===== config.mk =====
export PLATFORM = asap7
export DESIGN_NAME = fetch_stream
export DESIGN_NICKNAME = d
export VERILOG_FILES = /design/src/rtl/fetch_stream_pkg.sv /design/src/rtl/fetch_stream_block_word_sel.sv /design/src/rtl/fetch_stream.sv
export SDC_FILE = /design/constraint.sdc
export NUM_CORES = 2
export LEC_CHECK = 0
export BUFFER_PORTS_ARGS = -buffer_cell BUFx2_ASAP7_75t_R
export CELL_PAD_IN_SITES_DETAIL_PLACEMENT = 1
export CELL_PAD_IN_SITES_GLOBAL_PLACEMENT = 2
export CORE_MARGIN = 0.5
export CORE_UTILIZATION = 34
export CORNER = BC
export CTS_CLUSTER_SIZE = 14
export DETAILED_ROUTE_END_ITERATION = 6
export PLACE_DENSITY = 0.8
export SLEW_MARGIN = 30
export SYNTH_ARGS = -nofsm -noshare
export SYNTH_HDL_FRONTEND = slang
export SYNTH_SLANG_ARGS = --single-unit

===== constraint.sdc =====
# times in ps, capacitances in fF
create_clock -name clk -period 540 [get_ports clk]
set_clock_uncertainty 15 [all_clocks]
set_input_delay 54 -clock clk [delete_from_list [all_inputs] [get_ports clk]]
set_output_delay 54 -clock clk [all_outputs]
set_load 1 [all_outputs]

===== src/rtl/fetch_stream_pkg.sv =====
// Shared defaults, state encoding and address helpers for the fetch front end.
package fetch_stream_pkg;

   localparam int WORD_SIZE_DEF   = 32;
   localparam int BLOCK_WORDS_DEF = 32;
   localparam int ADDR_W_DEF      = 32;

   typedef enum logic [2:0] {
      S_IDLE   = 3'd0,
      S_REQ    = 3'd1,
      S_WAIT   = 3'd2,
      S_DROP   = 3'd3,
      S_STREAM = 3'd4
   } state_t;

   // Number of low byte-address bits covered by one block.
   function automatic int blk_lsb_bits(input int block_words);
      return $clog2(block_words) + 2;
   endfunction

endpackage


===== src/rtl/fetch_stream_block_word_sel.sv =====
// Selects word[ptr] from a cache line; word 0 occupies the most significant bits.
module fetch_stream_block_word_sel
   import fetch_stream_pkg::*;
#(
   parameter int WORD_SIZE   = WORD_SIZE_DEF,
   parameter int BLOCK_WORDS = BLOCK_WORDS_DEF,
   parameter int OFF_W       = $clog2(BLOCK_WORDS),
   parameter int BLOCK_SIZE  = WORD_SIZE * BLOCK_WORDS
)(
   input  logic [BLOCK_SIZE-1:0] i_line,
   input  logic [OFF_W-1:0]      i_ptr,
   output logic [WORD_SIZE-1:0]  o_word
);

   logic [WORD_SIZE-1:0] w_words [BLOCK_WORDS];

   for (genvar k = 0; k < BLOCK_WORDS; k++) begin : g_unpack
      assign w_words[k] = i_line[BLOCK_SIZE-1-k*WORD_SIZE -: WORD_SIZE];
   end

   assign o_word = w_words[i_ptr];

endmodule


===== src/rtl/fetch_stream.sv =====
// Instruction-fetch front end: requests one block at a time from the
// instruction cache and streams its words to decode, MSB word first.
//
// state    | meaning
// ---------+-------------------------------------------------------------
// S_IDLE   | after reset, waiting for the first redirect
// S_REQ    | presenting a block request for the block holding pc
// S_WAIT   | request accepted, waiting for the block data
// S_DROP   | redirected while a request is outstanding; discard its data
// S_STREAM | issuing words of the held line to decode
module fetch_stream
   import fetch_stream_pkg::*;
#(
   parameter int WORD_SIZE   = WORD_SIZE_DEF,
   parameter int BLOCK_WORDS = BLOCK_WORDS_DEF,
   parameter int ADDR_W      = ADDR_W_DEF,
   parameter int BLOCK_SIZE  = WORD_SIZE * BLOCK_WORDS
)(
   input  logic                  clk,
   input  logic                  rst_n,
   input  logic                  redirect_valid,
   input  logic [ADDR_W-1:0]     redirect_pc,
   output logic                  mem_req_valid,
   input  logic                  mem_req_ready,
   output logic [ADDR_W-1:0]     mem_req_addr,
   input  logic                  mem_resp_valid,
   input  logic [BLOCK_SIZE-1:0] mem_resp_block,
   output logic                  inst_valid,
   input  logic                  inst_ready,
   output logic [WORD_SIZE-1:0]  inst,
   output logic [ADDR_W-1:0]     inst_pc,
   output logic [31:0]           inst_count
);

   localparam int OFF_W = $clog2(BLOCK_WORDS);
   localparam int LSB_W = blk_lsb_bits(BLOCK_WORDS);
   localparam logic [OFF_W-1:0]  LAST_PTR  = OFF_W'(BLOCK_WORDS - 1);
   localparam logic [ADDR_W-1:0] BASE_MASK = ~((ADDR_W'(1) << LSB_W) - ADDR_W'(1));

   state_t                r_state;
   state_t                w_state_nxt;
   logic [ADDR_W-1:0]     r_pc;
   logic [OFF_W-1:0]      r_ptr;
   logic [BLOCK_SIZE-1:0] r_line;
   logic [31:0]           r_count;
   logic [WORD_SIZE-1:0]  w_word;
   logic                  w_xfer;
   logic                  w_fill;
   logic [ADDR_W-1:0]     w_redir_pc;

   // Redirect always wins over a same-cycle handshake or response.
   assign w_xfer     = (r_state == S_STREAM) && inst_ready && !redirect_valid;
   assign w_fill     = (r_state == S_WAIT) && mem_resp_valid && !redirect_valid;
   assign w_redir_pc = redirect_pc & ~ADDR_W'(3);

   fetch_stream_block_word_sel #(
      .WORD_SIZE   (WORD_SIZE),
      .BLOCK_WORDS (BLOCK_WORDS),
      .OFF_W       (OFF_W),
      .BLOCK_SIZE  (BLOCK_SIZE)
   ) u_sel (
      .i_line (r_line),
      .i_ptr  (r_ptr),
      .o_word (w_word)
   );

   // State register.
   always_ff @(posedge clk) begin
      if (!rst_n) r_state <= S_IDLE;
      else        r_state <= w_state_nxt;
   end

   // Next-state logic.
   always_comb begin
      w_state_nxt = r_state;
      case (r_state)
         S_IDLE:   if (redirect_valid) w_state_nxt = S_REQ;
         S_REQ:    if (!redirect_valid && mem_req_ready) w_state_nxt = S_WAIT;
         S_WAIT: begin
            if (redirect_valid)      w_state_nxt = mem_resp_valid ? S_REQ : S_DROP;
            else if (mem_resp_valid) w_state_nxt = S_STREAM;
         end
         S_DROP:   if (mem_resp_valid) w_state_nxt = S_REQ;
         S_STREAM: begin
            if (redirect_valid)                   w_state_nxt = S_REQ;
            else if (inst_ready && r_ptr == LAST_PTR) w_state_nxt = S_REQ;
         end
         default:  w_state_nxt = S_IDLE;
      endcase
   end

   // PC, word pointer, line buffer and accepted-instruction counter.
   always_ff @(posedge clk) begin
      if (!rst_n) begin
         r_pc    <= '0;
         r_ptr   <= '0;
         r_line  <= '0;
         r_count <= '0;
      end else begin
         if (redirect_valid) begin
            r_pc <= w_redir_pc;
         end else if (w_xfer) begin
            r_pc    <= r_pc + ADDR_W'(4);
            r_ptr   <= r_ptr + OFF_W'(1);
            r_count <= r_count + 32'd1;
         end
         if (w_fill) begin
            r_line <= mem_resp_block;
            r_ptr  <= r_pc[LSB_W-1:2];
         end
      end
   end

   // Outputs; everything reads zero outside the state that drives it.
   always_comb begin
      mem_req_valid = 1'b0;
      mem_req_addr  = '0;
      inst_valid    = 1'b0;
      inst          = '0;
      inst_pc       = '0;
      if (r_state == S_REQ) begin
         mem_req_valid = !redirect_valid;
         mem_req_addr  = r_pc & BASE_MASK;
      end
      if (r_state == S_STREAM) begin
         inst_valid = 1'b1;
         inst       = w_word;
         inst_pc    = r_pc;
      end
   end

   assign inst_count = r_count;

endmodule


# Yosys cells after proc, flatten, opt, wreduce, memory -nomap -nowiden
# Cells that the tools add are included.
# word_totals
ff_bits	1096
input_bits	1062
out_inout_bits	130
wordCells	60
# op_classes
add_sub_neg	3
n_lt_le_gt_ge	1
eq_ne	11
mux	22
n_bitwise	3
reduce_logical	14
# op_table
cell	n
$mux 32	7
$bmux 32 s5	1
$add 32x1->32 const B	1
$add 32x3->32 const B	1
$mux 3	7
$mux 5	3
$pmux 3 s5	1
$eq 3x2->1 const B	2
$ge 6x6->1 const B	1
$logic_and 1x1->1	6
$ne 2x2->1 const B	3
$not 5->6	1
$add 5x1->5 const B	1
$eq 5x5->1 const B	1
$reduce_and 5->1	1
$reduce_and 2->1	2
$reduce_bool 2->1	2
$eq 3x1->1 const B	1
$eq 3x3->1 const B	1
$logic_not 3->1	1
$ne 3x2->1 const B	1
$ne 3x3->1 const B	1
$mux 1	2
$mux 2	1
4 further kinds	5

# Longest topological paths before layout
# logic_depth
depth_word	6
mapped_depth	10
mapped_depth_nobuf	7

# Cells and area by module
# A second synthesis with hierarchy kept.
# unflattened
hier_cells	6714
hier_area_um2	811.858
# modules_own_cells
module	n_inst	cells_each	area_each_um2	seq_area_each_um2
fetch_stream	1	5082	650.749	319.010
fetch_stream_block_word_sel	1	1632	161.109	0.000

# Least setup slack after synthesis
# No wires, ideal clock.
# synth_path
path_type	register to output
start	reg r_ptr[0]
end	out inst[16]
arrival_ps	206.7
t_required_ps	471.0
slack_ps	264.3
path_stages_with_launch	9
path_buffers	4
path_cell_list	DFFHQNx1 > BUFx2 > BUFx2 > BUFx2 > BUFx2 > OA211x2 > OR4x1 > AO21x1 > AO22x1
# synth_between
elab_chain_len	5
# synth_lines
element	line	text
start, declared	fetch_stream.sv:43	logic [OFF_W-1:0] r_ptr;
start signal, assigned	fetch_stream.sv:104	r_ptr <= r_ptr + OFF_W'(1);
start signal, assigned	fetch_stream.sv:109	r_ptr <= r_pc[LSB_W-1:2];
$not 5->6 (implied by the code)	fetch_stream_block_word_sel.sv:21	assign o_word = w_words[i_ptr];
$bmux 32 s5	fetch_stream_block_word_sel.sv:21	
$mux 32 (implied by the code) (2 in a row)	fetch_stream_block_word_sel.sv:21	
$mux 32	fetch_stream.sv:125	if (r_state == S_STREAM) begin
end, declared	fetch_stream.sv:30	output logic [WORD_SIZE-1:0] inst,
# Every way passes these cells. The select of a mux whose other input is x is not followed.

# Worst setup path in the final report
# layout_path
start	reg r_ptr[0]
end	out inst[20]
# The elaborated chain is that of the path after synthesis.

==> reports/qor.txt <==
Status = finished, violations left
Failing checks = hold timing, setup timing
Residual DRC = 0
Die H = 48.14 microns
Final Slew Violations = 0
FP Rows = 174
Worst EP required = 471 ps
Setup ws final = -25.42 ps
Routed via count = 78350
Clock slew seen by the registers of the worst setup and hold paths = 11 ps
Synth area leaders = DFFHQNx1 (42%), OA211x2 (17%), NAND2x1 (12%)
Worst VDD drop = 4921 uV
Synth Cell Area = 755.6 sq um
Pwr/cell area = 9174 nW/um^2
CTS Buf Count = 88
Tot GR Track Use = 0.1507
Pleak = 755.5 nW
Number of DRC markers in iteration 0 = 2112
Setup-failing EPs final = 17
CP Class = reg -> out
Reg2Reg Depth = 8
I/O Buffers = 1180
CP Launch Type = flop
# nets final = 10630
Total grt overflow = 0
# IOs = 1192
Slew margin rel. = 0.1095
Mapped Avg Cell Area = 0.1328 sq um
Final worst-path cycle share = 1.047
WL/cell = 3.396 microns
Area Overhead vs Synth = 44.53%
Vias in the first global route = 62170
Final hold slack = -22.36 ps
Sequential cell area = 319.0 sq um
Worst Hold Class = in -> reg
Final ANT Viol Nets = 0
Crit path DAT = 496 ps
Final wirelength = 34040 microns
Tmin final = 565.4 ps
Max-cap violations = 0
Gp weighted congestion = 0.6042
Ant. Diodes = 0
Worst slew pin tran = 285.0 ps
Root Buffer = BUFx16f
Synth area leader = DFFHQNx1
Sequential share of the synthesized area = 0.4222
Cell with the most instances after synthesis = OA211x2
Die area = 2318 sq um
Filler Cells Inserted = 15360
Place WS = 98.85 ps
CTS tree = built
Crit Path Max Fanout = 114
Register bit total from synthesis = 1094
Fmax = 1769 MHz
Multi-input gate area = 385.6 sq um
Ys Warns = 1
Fin area = 1092 sq um
Post-synth cell types = 36
Final Hold Fails = 33
Dpl hpwl = 21120 microns
Drt pass-1 iters = 5
Top_reg_cell synth = DFFHQNx1
Initial cell density of the core = 0.3416
DIE WIDTH = 48.14 microns
Sink Count = 1094
Cell count after synthesis = 5689
Pin count of the biggest net entering global routing = 200
Dpl cell area = 825.5 sq um
Nature of the critical path endpoint = output port
First-pass GRT wire length = 41590 microns
H-tree depth = 3
CORE AREA = 2212 sq um
DR vias/cell = 7.818
Share of flip-flops with an asynchronous set or reset = 0
Share of the synthesized area in the top cell type = 0.4222
Hold Crit Depth = 2
Clock Path Buffers = 3
Layout cell share with drive strength beyond 1 = 0.6403
Synth top cells by count = OA211x2 (1127), DFFHQNx1 (1094), NAND2x1 (1076), AO21x1 (585), BUFx2 (583)
Total power = 10.02 mW
Clock Latency Late Sink = 83 ps
## state kept, by name (all words and copies together), names as in the netlist
register / count
r_state: 3
inst_count: 32
r_pc: 30
r_ptr: 5
r_line: 1024
## per-layer routing
layer / share of wire / global-route usage / up-vias / routed length [microns]
M2: 0.33 / 0.3301 / 43010 / 11370
M3: 0.49 / 0.2960 / 6348 / 16810
M4: 0.13 / 0.06682 / 1084 / 4272
M1: - / - / 27900 / -
M7: 0.00021 / 0 / - / 7
M6: 0.00015 / 0.0005890 / 4 / 5
M5: 0.046 / 0.04574 / 10 / 1567
## power by group
group	switching, mW	internal, mW	total [mW]	leakage [nW]
logic	1.12	1.54	2.67	534
registers	0.236	3.65	3.89	180
clock network	1.30	2.16	3.46	41.2
## repair_timing
action                                   CTS  global route
setup buffers                              0             3
hold buffers                            1392          1671
gates resized for setup                    0             1
hold endpoints to repair                1058           596
endpoints found under the setup margin     0            23
## layout by cell type, fill, tap and decap left out, drive strengths merged
cell     Yosys  final
AND3        24     24
OR4         42     42
OR3         51     51
AOI21        9      9
AND2       415    415
TIELO        1      9
AO32        22     22
OA21        64     64
OA211     1127   1127
XOR2         1      1
AOI22        1      1
NOR2        90     90
INV        182    185
DFFHQN    1094   1094
AO21       585    585
AO221      144    144
XNOR2       15     15
OAI21       29     29
AOI211       1      1
AND4         1      1
NOR3         1      1
CKINVDC      0      5
BUF        589   4470
NAND2     1077   1077
AO22        92     92
OR5         15     15
OR2         17     17
## per-stage QoR
step	setup TNS, ps	utilization	cells	hold slack (ps)
6_report	-229.2	0.4936	10020	-22.36
5_1_grt	-247.9	0.4936	10020	-27.49
4_1_cts	0	0.4376	8342	-41.06
3_5_place_dp	0	0.3732	6844	28.44
3_3_place_gp	0	0.3732	6844	27.77
2_1_floorplan	0	-	5697	24.79
## final timing paths
kind	end	slack, ps	from
max reg2reg	r_line[555]	98	r_state[1]
min	r_line[755]	-22	mem_resp_block[755]
min reg2reg	inst_count[10]	32	inst_count[10]
max	inst[20]	-25	r_ptr[0]
## cell type report
cell class,instances,area share
multi-input combinational,3823,0.3531
timing repair buffer,4372,0.2979
sequential,1094,0.2922
clock buffer,98,0.03495
tap,436,0.01164
inverter,182,0.007330
clock inverter,8,0.002563
tie,9,0.0003605
## cells by family after synthesis
group / Yosys count / share of synthesized area
AND/OR/NAND/NOR: 1733 / 0.2029
flip-flops: 1094 / 0.4222
XOR/XNOR: 16 / 0.003415
AO/OA/AOI/OAI: 2074 / 0.3038
buffers and inverters: 771 / 0.06763
other: 1 / 0.00005789
## critical path, cell delays in order (launching register included)
cell,delay [ps]
DFFHQNx3,60
BUFx24,31
BUFx24,37
AND2x2,53
AO21x1,18
AO22x1,24
OR3x1,33
OAI21x1,10
AO22x1,21
BUFx2,18
Power figures use the tool's default switching activity.
